**src/rtl/stack_rpn_sequencer.sv**
```systemverilog
// RPN token sequencer: turns operand/operator tokens into push/pop/get commands
// for an attached hardware stack. It does the 4-bit ALU work locally and
// reports results, committed depth and errors.
module stack_rpn_sequencer #(
  parameter int unsigned DEPTH_MAX = 5
) (
  input  logic       CLK,
  input  logic       RESET,
  input  logic       I_VALID,
  output logic       O_READY,
  input  logic       I_KIND,
  input  logic [3:0] I_TOKEN,
  output logic [1:0] O_COMMAND,
  output logic [2:0] O_INDEX,
  output logic [3:0] O_PUSH_DATA,
  input  logic [3:0] I_STACK_DATA,
  output logic [3:0] O_RESULT,
  output logic       O_RESULT_VALID,
  output logic [2:0] O_DEPTH,
  output logic       O_ERROR,
  output logic [1:0] O_ERR_CODE
);

  localparam logic [2:0] DepthMax = 3'(DEPTH_MAX);

  localparam logic [1:0] CmdNone = 2'b00;
  localparam logic [1:0] CmdPush = 2'b01;
  localparam logic [1:0] CmdPop  = 2'b10;
  localparam logic [1:0] CmdGet  = 2'b11;

  localparam logic [1:0] ErrUnder   = 2'b01;
  localparam logic [1:0] ErrOver    = 2'b10;
  localparam logic [1:0] ErrIllegal = 2'b11;

  localparam logic [3:0] OpAdd  = 4'd0;
  localparam logic [3:0] OpSub  = 4'd1;
  localparam logic [3:0] OpAnd  = 4'd2;
  localparam logic [3:0] OpOr   = 4'd3;
  localparam logic [3:0] OpXor  = 4'd4;
  localparam logic [3:0] OpDup  = 4'd5;
  localparam logic [3:0] OpDrop = 4'd6;

  typedef enum logic [3:0] {
    StIdle,
    StPush,
    StPopB,
    StPopA,
    StCalc,
    StPushR,
    StGet,
    StCapt,
    StReport
  } state_e;

  state_e     state_q, state_d;
  logic       ready_q, ready_d;
  logic [1:0] command_q, command_d;
  logic [2:0] index_q, index_d;
  logic [3:0] push_data_q, push_data_d;
  logic [3:0] result_q, result_d;
  logic       result_valid_q, result_valid_d;
  logic [2:0] depth_q, depth_d;
  logic       error_q, error_d;
  logic [1:0] err_code_q, err_code_d;
  logic [3:0] op_q, op_d;
  logic [3:0] b_q, b_d;

  // a is the entry below the top, b is the top; carry and borrow are dropped
  function automatic logic [3:0] alu(input logic [3:0] op, input logic [3:0] a,
                                     input logic [3:0] b);
    logic [3:0] r;
    r = 4'd0;
    case (op)
      OpAdd:   r = a + b;
      OpSub:   r = a - b;
      OpAnd:   r = a & b;
      OpOr:    r = a | b;
      OpXor:   r = a ^ b;
      default: r = 4'd0;
    endcase
    return r;
  endfunction

  // State and output registers
  always_ff @(posedge CLK) begin
    if (RESET) begin
      state_q        <= StIdle;
      ready_q        <= 1'b1;
      command_q      <= CmdNone;
      index_q        <= 3'd0;
      push_data_q    <= 4'd0;
      result_q       <= 4'd0;
      result_valid_q <= 1'b0;
      depth_q        <= 3'd0;
      error_q        <= 1'b0;
      err_code_q     <= 2'b00;
      op_q           <= 4'd0;
      b_q            <= 4'd0;
    end else begin
      state_q        <= state_d;
      ready_q        <= ready_d;
      command_q      <= command_d;
      index_q        <= index_d;
      push_data_q    <= push_data_d;
      result_q       <= result_d;
      result_valid_q <= result_valid_d;
      depth_q        <= depth_d;
      error_q        <= error_d;
      err_code_q     <= err_code_d;
      op_q           <= op_d;
      b_q            <= b_d;
    end
  end

  // Next-state decode, precondition checks and command sequencing
  always_comb begin
    state_d        = state_q;
    command_d      = CmdNone;
    index_d        = 3'd0;
    push_data_d    = push_data_q;
    result_d       = result_q;
    result_valid_d = 1'b0;
    error_d        = error_q;
    err_code_d     = err_code_q;
    op_d           = op_q;
    b_d            = b_q;

    // Depth tracks the command being driven now; the stack commits it on this edge
    unique case (command_q)
      CmdPush: depth_d = depth_q + 3'd1;
      CmdPop:  depth_d = depth_q - 3'd1;
      default: depth_d = depth_q;
    endcase

    unique case (state_q)
      StIdle: begin
        if (I_VALID) begin
          if (!I_KIND) begin
            if (depth_q == DepthMax) begin
              error_d    = 1'b1;
              err_code_d = ErrOver;
            end else begin
              state_d     = StPush;
              command_d   = CmdPush;
              push_data_d = I_TOKEN;
            end
          end else begin
            op_d = I_TOKEN;
            case (I_TOKEN)
              OpAdd, OpSub, OpAnd, OpOr, OpXor: begin
                if (depth_q < 3'd2) begin
                  error_d    = 1'b1;
                  err_code_d = ErrUnder;
                end else begin
                  state_d   = StPopB;
                  command_d = CmdPop;
                end
              end
              OpDup: begin
                if (depth_q == 3'd0) begin
                  error_d    = 1'b1;
                  err_code_d = ErrUnder;
                end else if (depth_q == DepthMax) begin
                  error_d    = 1'b1;
                  err_code_d = ErrOver;
                end else begin
                  state_d   = StGet;
                  command_d = CmdGet;
                  index_d   = 3'd0;
                end
              end
              OpDrop: begin
                if (depth_q == 3'd0) begin
                  error_d    = 1'b1;
                  err_code_d = ErrUnder;
                end else begin
                  state_d   = StPopB;
                  command_d = CmdPop;
                end
              end
              4'd8, 4'd9, 4'd10, 4'd11, 4'd12: begin
                if (depth_q <= I_TOKEN[2:0]) begin
                  error_d    = 1'b1;
                  err_code_d = ErrUnder;
                end else begin
                  state_d   = StGet;
                  command_d = CmdGet;
                  index_d   = I_TOKEN[2:0];
                end
              end
              default: begin
                error_d    = 1'b1;
                err_code_d = ErrIllegal;
              end
            endcase
          end
        end
      end
      StPush: state_d = StIdle;
      StPopB: begin
        if (op_q == OpDrop) begin
          state_d = StIdle;
        end else begin
          state_d   = StPopA;
          command_d = CmdPop;
        end
      end
      StPopA: begin
        // B popped by the previous command is on the read port now
        b_d     = I_STACK_DATA;
        state_d = StCalc;
      end
      StCalc: begin
        push_data_d    = alu(op_q, I_STACK_DATA, b_q);
        result_d       = alu(op_q, I_STACK_DATA, b_q);
        result_valid_d = 1'b1;
        command_d      = CmdPush;
        state_d        = StPushR;
      end
      StPushR: state_d = StIdle;
      StGet:   state_d = StCapt;
      StCapt: begin
        if (op_q == OpDup) begin
          push_data_d = I_STACK_DATA;
          command_d   = CmdPush;
          state_d     = StPushR;
        end else begin
          result_d       = I_STACK_DATA;
          result_valid_d = 1'b1;
          state_d        = StReport;
        end
      end
      StReport: state_d = StIdle;
      default:  state_d = StIdle;
    endcase

    ready_d = (state_d == StIdle);
  end

  assign O_READY        = ready_q;
  assign O_COMMAND      = command_q;
  assign O_INDEX        = index_q;
  assign O_PUSH_DATA    = push_data_q;
  assign O_RESULT       = result_q;
  assign O_RESULT_VALID = result_valid_q;
  assign O_DEPTH        = depth_q;
  assign O_ERROR        = error_q;
  assign O_ERR_CODE     = err_code_q;

endmodule

```
**config.mk**
```make
export PLATFORM = ihp-sg13g2
export DESIGN_NAME = stack_rpn_sequencer
export DESIGN_NICKNAME = d
export VERILOG_FILES = /design/src/rtl/stack_rpn_sequencer.sv
export SDC_FILE = /design/constraint.sdc
export NUM_CORES = 1
export LEC_CHECK = 0
export BUFFER_PORTS_ARGS = -buffer_cell sg13g2_buf_2
export CAP_MARGIN = 15
export CELL_PAD_IN_SITES_DETAIL_PLACEMENT = 0
export CELL_PAD_IN_SITES_GLOBAL_PLACEMENT = 2
export CORE_MARGIN = 22
export CORE_UTILIZATION = 40
export DETAILED_ROUTE_END_ITERATION = 8
export GPL_ROUTABILITY_DRIVEN = 0
export PLACE_DENSITY = 0.83
export SYNTH_ARGS = -nofsm -noshare
export SYNTH_HDL_FRONTEND = slang
export SYNTH_SLANG_ARGS = --single-unit
export TNS_END_PERCENT = 1
```
**constraint.sdc**
```tcl
create_clock -name CLK -period 2.75 [get_ports CLK]
set_clock_uncertainty 0.2 [all_clocks]
set_input_delay 0.1375 -clock CLK [delete_from_list [all_inputs] [get_ports CLK]]
set_output_delay 0.1375 -clock CLK [all_outputs]
set_load 0.05 [all_outputs]
```
==> results of run 1 <==
through the flow:
stage / area [um^2] / std cells / power, W
6_report: 5080 / 403 / 0.00106
4_1_cts: 5080 / 403 / 0.00107
3_3_place_gp: 4830 / 382 / 0.000801
3_5_place_dp: 4830 / 382 / 0.000801
5_1_grt: 5080 / 403 / 0.00110
2_1_floorplan: 4580 / 351 / 0.000765
metal layers:
metal / global-route usage, % / vias to the layer above / wire length (um)
Metal1: - / 1258 / -
Metal2: 13.8 / 1038 / 4480
Metal3: 10.7 / 27 / 4730
Metal4: 0 / 0 / 138
Metal5: 0 / - / 0
cell usage in the layout (no fill, tap or decap), types with 2 or more instances in the layout:
cell,Yosys,routed
a21o_1,5,5
a21oi_1,33,33
a221oi_1,9,9
a22oi_1,10,10
and2_1,9,9
buf_1,9,15
buf_2,4,32
buf_4,3,9
dfrbpq_1,33,33
dlygate4sd3_1,0,5
inv_1,21,28
mux2_1,7,7
nand2_1,40,40
nand2b_1,8,8
nand3_1,7,7
nand3b_1,4,4
nand4_1,3,3
nor2_1,32,32
nor2_2,2,2
nor2b_1,7,7
nor2b_2,2,2
nor3_1,10,10
nor4_1,3,3
o21ai_1,30,30
or2_1,3,3
or3_1,2,2
tiehi,1,33
xnor2_1,11,11
xor2_1,4,4
cell type report:
type	count	area, um^2	area share (%)
Multi-Input combinational cell	248	2460	48.4
Sequential cell	33	1620	31.8
Timing Repair Buffer	52	481	9.46
Tie cell	33	240	4.71
Clock buffer	9	131	2.57
Inverter	21	114	2.25
Clock inverter	7	38.1	0.750
registers in the layout, indices dropped and copies added (netlist names):
| name | cells |
|---|---|
| O_COMMAND | 2 |
| O_DEPTH | 3 |
| O_ERROR | 1 |
| O_ERR_CODE | 2 |
| O_INDEX | 3 |
| O_PUSH_DATA | 4 |
| O_READY | 1 |
| O_RESULT | 4 |
| O_RESULT_VALID | 1 |
| b_q | 4 |
| op_q | 4 |
| state_q | 4 |
Yosys cell counts (8+ instances only):
cell	instances	share of area [%]
and2_1	9	1.9
a21oi_1	33	6.9
xnor2_1	11	3.7
nor2_1	32	5.3
o21ai_1	30	6.3
nor3_1	10	2.1
buf_1	9	1.5
a22oi_1	10	2.5
nand2_1	40	6.7
dfrbpq_1	33	37
nand2b_1	8	1.7
a221oi_1	9	3.0
inv_1	21	2.6
path summary, 6_finish.rpt:
kind | start | endpoint | depth (start not counted)
max | I_TOKEN[2] | O_ERROR | 10
min | I_KIND | O_ERROR | 3
max reg2reg | op_q[0] | O_RESULT[3] | 7
min reg2reg | O_RESULT[1] | O_RESULT[1] | 2
cells by family after synthesis:
group                     after synthesis
xor gates and xnor gates               15
muxes                                   8
AOI/OAI and AO/OA                      88
buffers and inverters                  37
other                                   1
and+or+nand+nor                       137
DFF                                    33
worst reg2reg max path, delay by kind of cell (launching register included):
family | cells | stage delay, ps
flops | 1 | 250
simple gates | 4 | 560
compound gates | 1 | 230
mux | 2 | 310
power groups by stage:
stage	Combinational [W]	Sequential [W]	Clock, W
5_1_grt	0.000140	0.000672	0.000291
2_1_floorplan	0.0000721	0.000693	0
6_report	0.000126	0.000671	0.000258
4_1_cts	0.000127	0.000671	0.000269
3_3_place_gp	0.000123	0.000679	0
3_5_place_dp	0.000122	0.000679	0
==> results_dict.tcl, run 1 <==
set metrics [dict create \
    status "finished, final reports clean" \
    critPathTopFamily "buffers and inverters" \
    cts-root-buf "buf_4" \
    startpoint_type "input pin" \
    cts_tree "done" \
    fin_crit_sh_pct 64.9 \
    cts_max_level 3 \
    path_clk_slew_ps 40 \
    synthSimpleGateAreaFrac_pct 27.4 \
    drc_errors 0 \
    path_cells "dlygate4sd3_1 -> buf_2 -> buf_1 -> inv_1 -> a22oi_1 -> o21ai_1 -> a221oi_1 -> nand3b_1 -> nor2b_1 -> a21oi_1" \
    nWellTaps 0 \
    area_delta_synth_final_pct 17.0 \
    core_um2 10600 \
    ir_worst_vdd_mv 1.34 \
    gr-total-overflow 0 \
    fin_ws_ps 965 \
    maxCapViolations 0 \
    synth_xor_area_share_pct 5.01 \
    synth_comb_area_leader "simple AND/OR/NAND/NOR gates" \
    worstHoldPathType "in2reg" \
    rsz0062_at_grt "false" \
    postCtsSetupBuffers 0 \
    clk_latency_ps 230 \
    ys.flop_type "dfrbpq_1" \
    ys_warn_count 1 \
    vias 2323 \
    dp_hpwl_um 7380 \
    p_per_area_nw_per_um2 208 \
    worstPathArrival_ps 1690 \
    setup_viol 0 \
    period_minus_slack_ps 1790 \
    dp_slack_ps 1100 \
    drtIter0Drc 142 \
    drive_gt1_share_pct 12.2 \
    drv_fanout 0 \
    critPathKind "in2reg" \
    worst-path-buf-inv 4 \
    fillers 692 \
    r2r_slack_ps 1090 \
    slowest_delay_ps 340 \
    drv_slew 0 \
    synth.distinct_cells 35 \
    wl_per_cell_um 23.2 \
    p_clk_share_pct 24.4 \
    crit_path_max_fanout 8 \
    syn_avg_cell_area_um2 13.6 \
    p_leak_nw 353 \
    ys_ff_latch 33 \
    max_freq_mhz 560 \
    tns_ps 0 \
    holdWs_ps 24.2 \
    grt_use_total_pct 6.03 \
    grt_max_degree 9 \
    p_sw_share_pct 20.7 \
    p_switching_w 0.000218 \
    dr.pass1.iters 4 \
    cpMaxStageDelayCell "dlygate4sd3_1" \
    ant_nets 0 \
    synth_mux_area_share_pct 3.80 \
    synth-compound-area-share_pct 20.5 \
    crit_path_end_kind "flip-flop" \
    fp.dieH_um 148 \
    timing.slew.headroom_pct 84.5 \
    final_util_pct 48.0 \
    seq_power_share_pct 63.6 \
    start_util_pct 41.1 \
    ioPinCount 33 \
    syn_area_um2 4350 \
    synth_cells 319 \
    p_int_w 0.000836 \
    cts_hold_buf 5 \
    via_per_inst 5.76 \
    clock_sink_count 33 \
    cp.required_ps 2650 \
    antenna_found_initial 0 \
    worst_slew_pin_slew_ps 388 \
    grt_pass1_vias 2487 \
    fp.dieW_um 148 \
    dieArea_um2 22000 \
    grt_pass1_wl_um 14900 \
    diodes 0 \
    wl_um 9350 \
    nets 410 \
    finalHoldViolations 0 \
    clk_path_buf_depth 2 \
    numPortBuffers 32 \
    ctsResizeCount 0 \
    yosysSeqAreaShare_pct 37.2 \
    p_comb_share_pct 12.0 \
    rows 27 \
    cts_buffers 9 \
]
Note: power is estimated with default switching activity, not from simulation.
==> inputs of run 2 (changes only) <==
- CORE_UTILIZATION: 40 -> 37
- PLACE_DENSITY: 0.83 -> 0.77
- clock period: 2.75 -> 1.7 ns (I/O delays scaled with it)
==> run 2 against run 1 <==
First-iteration DRC count shrank 15%. Sequential power increased by 61%. Register-to-register slack got worse by 940 ps. Worst hold slack worse by 9.1 ps. Sequential cell count unchanged. Combinational power rose by 70%. Routed wire length increased by 2.7%. Total power rose by 63%. Largest cell class unchanged.
==> results_dict.tcl, run 2 (synthesis gave the netlist of run 1 again) <==
set metrics [dict create \
    ir_worst_vdd_mv 2.50 \
    p_per_area_nw_per_um2 330 \
    crit_path_max_fanout 8 \
    rows 28 \
    dp_hpwl_um 7550 \
    drv_slew 0 \
    gr-total-overflow 0 \
    area_delta_synth_final_pct 19.9 \
    cts_max_level 3 \
    wl_per_cell_um 23.1 \
    routed-wl-metal4_um 148 \
    cts_buffers 9 \
    drc_errors 0 \
    cts-root-buf "buf_4" \
    status "finished, final reports clean" \
    timing.slew.headroom_pct 88.0 \
    drive_gt1_share_pct 12.5 \
    grt_pass1_wl_um 15100 \
    antenna_found_initial 0 \
    drv_fanout 0 \
    fin_ws_ps 89.4 \
    fillers 760 \
    clock_sink_count 33 \
    clk_path_buf_depth 2 \
    whs_endpoint "b_q[1]" \
    ctsResizeCount 0 \
    fin_area_um2 5210 \
    final_common_cell "nand2_1" \
    fp.dieW_um 152 \
    crit_path_end_kind "flip-flop" \
    holdCritStartpoint "I_STACK_DATA[1]" \
    grt_use_total_pct 5.69 \
    maxCapViolations 0 \
    grt-busiest-layer "Metal2" \
    final_util_pct 45.6 \
    period_minus_slack_ps 1610 \
    worstHoldPathType "in2reg" \
    p_leak_nw 401 \
    hold_depth 4 \
    path_clk_slew_ps 40 \
    cts_tree "done" \
    metal2_usage_pct 13.8 \
    dr.pass1.iters 4 \
    dp_slack_ps 104 \
    setup_viol 0 \
    numPortBuffers 32 \
    clk_latency_ps 230 \
    fp.dieH_um 152 \
    tns_ps 0 \
    ant_nets 0 \
    start_util_pct 38.0 \
    cp.required_ps 1600 \
    startpoint_type "input pin" \
    power.total_w 0.00172 \
    nets 423 \
    r2r_cells 7 \
    drtIter0Drc 120 \
    use_metal3_pct 9.45 \
    vias 2373 \
    ioPinCount 33 \
    grt_max_degree 9 \
    wl_um 9600 \
    grt_pass1_vias 2451 \
    drt-metal2-wl_um 4970 \
    rsz0062_at_grt "false" \
    via_per_inst 5.70 \
    max_freq_mhz 621 \
    nWellTaps 0 \
    worst_slew_pin_slew_ps 302 \
    critPathKind "in2reg" \
    r2r-end "O_RESULT[2]" \
    metal4_usage_pct 0 \
    dpl_cell_area_um2 4900 \
    rr_startpoint "op_q[2]" \
    worstPathArrival_ps 1510 \
    diodes 0 \
    layout.cells.most_common_list "nand2_1 (40), buf_2 (35), dfrbpq_1 (33), tiehi (33), a21oi_1 (33)" \
    fin_crit_sh_pct 94.7 \
    core_um2 11400 \
    wl_metal3_um 4480 \
    dieArea_um2 23200 \
    r2r_slack_ps 150 \
    finalHoldViolations 0 \
]
-- run 2: cell types whose count changed in the layout (fill, tap and decap cells not counted) --
cell / previous run / this run
dlygate4sd3_1: 5 / 8
buf_1: 15 / 22
buf_2: 32 / 35
-- run 2: timing repair --
action                                  CTS  global route
hold buffers                              8             0
endpoints found under the hold margin    17             0
endpoints found under the setup margin    0             3
setup buffers                             0             1
-- run 2: worst max-delay path: stages --
cell	delay [ps]
dlygate4sd3_1	350
buf_2	140
nor2_1	80
a221oi_1	130
o21ai_1	70
a221oi_1	290
a21o_1	210
nand2_1	60
a21oi_1	80
-- run 2: worst max path at each step --
stage / startpoint / endpoint / slack, ps / cells past startpoint
3_5_place_dp: op_q[2] / O_RESULT[3] / 100 / 7
2_1_floorplan: O_DEPTH[1] / O_ERROR / 180 / 7
6_report: I_TOKEN[1] / O_ERR_CODE[0] / 90 / 9
5_1_grt: op_q[0] / O_RESULT[2] / 10 / 7
4_1_cts: op_q[2] / O_PUSH_DATA[3] / 90 / 7
3_3_place_gp: op_q[2] / O_RESULT[3] / 150 / 7
-- run 2: metrics by stage --
| stage | hold slack (ps) | cells |
|---|---|---|
| after floorplan | -53.1 | 351 |
| after global placement | 62.1 | 391 |
| after detailed placement | 60.7 | 391 |
| after CTS | 3.06 | 415 |
| after global routing | 11.3 | 416 |
| final | 15.1 | 416 |
-- run 2: cell type report --
| cell class | count | area [um^2] | share of cell area [%] |
|---|---|---|---|
| Clock buffer | 9 | 131 | 2.51 |
| Clock inverter | 7 | 38.1 | 0.731 |
| Inverter | 21 | 114 | 2.19 |
| Multi-Input combinational cell | 248 | 2460 | 47.3 |
| Sequential cell | 33 | 1620 | 31.0 |
| Tie cell | 33 | 240 | 4.60 |
| Timing Repair Buffer | 65 | 608 | 11.7 |
-- run 2: metal layers --
metal,vias up,share of wire (%)
Metal2,1055,52
Metal5,-,0
Metal3,35,47
Metal1,1283,-
Metal4,0,1.5
-- run 2: where the power goes --
group          total [W]  internal [W]  switching [W]
combinational   0.000214     0.0000796       0.000134
sequential       0.00108       0.00107      0.0000112
clock           0.000419      0.000206       0.000213
==> inputs of run 3 (changes only) <==
- CORE_MARGIN: 22 -> 20
- CORE_UTILIZATION: 37 -> 40
- PLACE_DENSITY: 0.77 -> 0.83
- clock period: 1.7 -> 2 ns (I/O delays scaled with it)
==> run 3 against run 2 <==
Critical path depth fell by 2. Global-route usage increased by 0.77 points. Register-to-register slack improved by 210 ps. First-iteration DRC count grew 18%. Sequential share of layout area increased by 0.42 points. Die area shrank 10%. Non-clock buffer count shrank 9. Clock power fell by 13%.
==> results_dict.tcl, run 3 (synthesis gave the netlist of run 1 again) <==
set metrics [dict create \
    critPathKind "reg2reg" \
    dr.pass1.iters 4 \
    path_cells "nor2b_2 -> and2_1 -> nand2_1 -> o21ai_1 -> mux2_1 -> nand2b_1 -> o21ai_1" \
    crit_path_end_kind "flip-flop" \
    ioPinCount 33 \
    vias 2356 \
    setup_viol 0 \
    drtIter0Drc 141 \
    clk_path_buf_depth 2 \
    hold_depth 4 \
    critPathTopFamily "simple AND/OR/NAND/NOR gates" \
    nets 414 \
    max_freq_mhz 609 \
    numPortBuffers 32 \
    worst-path-buf-inv 0 \
    status "finished, final reports clean" \
    drv_slew 0 \
    holdCritStartpoint "I_TOKEN[3]" \
    finalHoldViolations 0 \
    cpMaxStageDelayCell "dfrbpq_1" \
    r2r_cells 7 \
    r2r_slack_ps 360 \
    grt_pass1_wl_um 15300 \
    nWellTaps 0 \
    slowest_delay_ps 280 \
    fp.dieH_um 144 \
    dieArea_um2 20800 \
    cts-root-buf "buf_4" \
    rsz0062_at_grt "false" \
    ctsResizeCount 0 \
    drt-metal2-wl_um 5020 \
    dp.cells 383 \
    worst_slew_pin_slew_ps 417 \
    core_um2 10200 \
    dp_slack_ps 371 \
    period_minus_slack_ps 1640 \
    drv_fanout 0 \
    p_per_area_nw_per_um2 286 \
    timing.slew.headroom_pct 83.4 \
    grt_pass1_vias 2445 \
    final_cells 407 \
    tns_ps 0 \
    cts_max_level 3 \
    layout.cells.most_common_list "nand2_1 (40), dfrbpq_1 (33), tiehi (33), a21oi_1 (33), buf_2 (33)" \
    routed-wl-metal4_um 141 \
    drive_gt1_share_pct 12.3 \
    whs_endpoint "op_q[3]" \
    r2r-end "O_PUSH_DATA[3]" \
    cts_tree "done" \
    worstPathArrival_ps 1550 \
    postCtsSetupBuffers 0 \
    gr-total-overflow 0 \
    wl_um 9700 \
    start_util_pct 42.6 \
    cp.required_ps 1910 \
    antenna_found_initial 0 \
    crit_top_cell "o21ai_1" \
    fin_crit_sh_pct 82.1 \
    grt_max_degree 9 \
    ir_worst_vdd_mv 9.15 \
    fp.dieW_um 144 \
    grt_use_total_pct 6.47 \
    maxCapViolations 0 \
    path_clk_slew_ps 40 \
    clock_sink_count 33 \
    fin_ws_ps 358 \
    ant_nets 0 \
    p_leak_nw 325 \
    drc_errors 0 \
    worstHoldPathType "in2reg" \
    cts_buffers 9 \
    via_per_inst 5.79 \
    wl_metal3_um 4540 \
    diodes 0 \
    dp_hpwl_um 7480 \
    rr_startpoint "state_q[2]" \
    clk_latency_ps 230 \
    crit_path_max_fanout 8 \
    rows 26 \
    final_common_cell "nand2_1" \
    wl_per_cell_um 23.8 \
    startpoint_type "flip-flop" \
    area_delta_synth_final_pct 18.3 \
]
## run 3: cell types whose count changed in the layout (fill, tap and decap cells not counted)
| cell | before | now |
|---|---|---|
| buf_1 | 22 | 15 |
| buf_2 | 35 | 33 |
## run 3: stage by stage
| step | power (W) | hold WS (ps) | util, % | cell area, um^2 |
|---|---|---|---|---|
| floorplan | 0.00105 | -38.1 | - | 4580 |
| global placement | 0.00110 | 83.5 | 47.5 | 4840 |
| detailed placement | 0.00110 | 86.2 | 47.5 | 4840 |
| CTS | 0.00149 | 16.3 | 50.4 | 5140 |
| global route | 0.00154 | 27.0 | 50.4 | 5140 |
| finish | 0.00147 | 22.5 | 50.4 | 5140 |
## run 3: how the worst max path moves through the flow
stage,endpoint,cells past startpoint,startpoint
detailed placement,O_PUSH_DATA[3],7,state_q[2]
global route,O_PUSH_DATA[3],7,op_q[2]
global placement,O_PUSH_DATA[3],7,state_q[2]
floorplan,O_ERROR,7,O_DEPTH[1]
CTS,O_PUSH_DATA[3],7,state_q[2]
finish,O_PUSH_DATA[3],7,state_q[2]
## run 3: layout make-up
class | count | area (um^2)
tie | 33 | 240
multi-input combinational | 248 | 2460
timing repair buffer | 56 | 539
sequential | 33 | 1620
clock inverter | 7 | 38.1
fill | 663 | 5050
clock buffer | 9 | 131
inverter | 21 | 114
## run 3: what timing repair did
action | 4_1_cts | 5_1_grt
endpoints found under the hold margin | 13 | 0
hold buffers | 8 | 0
endpoints found under the setup margin | 0 | 0
## run 3: report_power, final
part / switching [W] / internal (W)
Clock: 0.000190 / 0.000176
Sequential: 0.00000986 / 0.000912
Combinational: 0.000114 / 0.0000661
## run 3: metal layers
layer	track usage, %	share of wire [%]
Metal2	15.5	52
Metal3	10.9	47
Metal4	0	1.5
Metal5	0	0
## run 3: worst register-to-register path, stage delays in order, from the launching register on
cell,delay (ps)
dfrbpq_1,280
nor2b_2,190
and2_1,200
nand2_1,120
o21ai_1,210
mux2_1,240
nand2b_1,50
o21ai_1,40
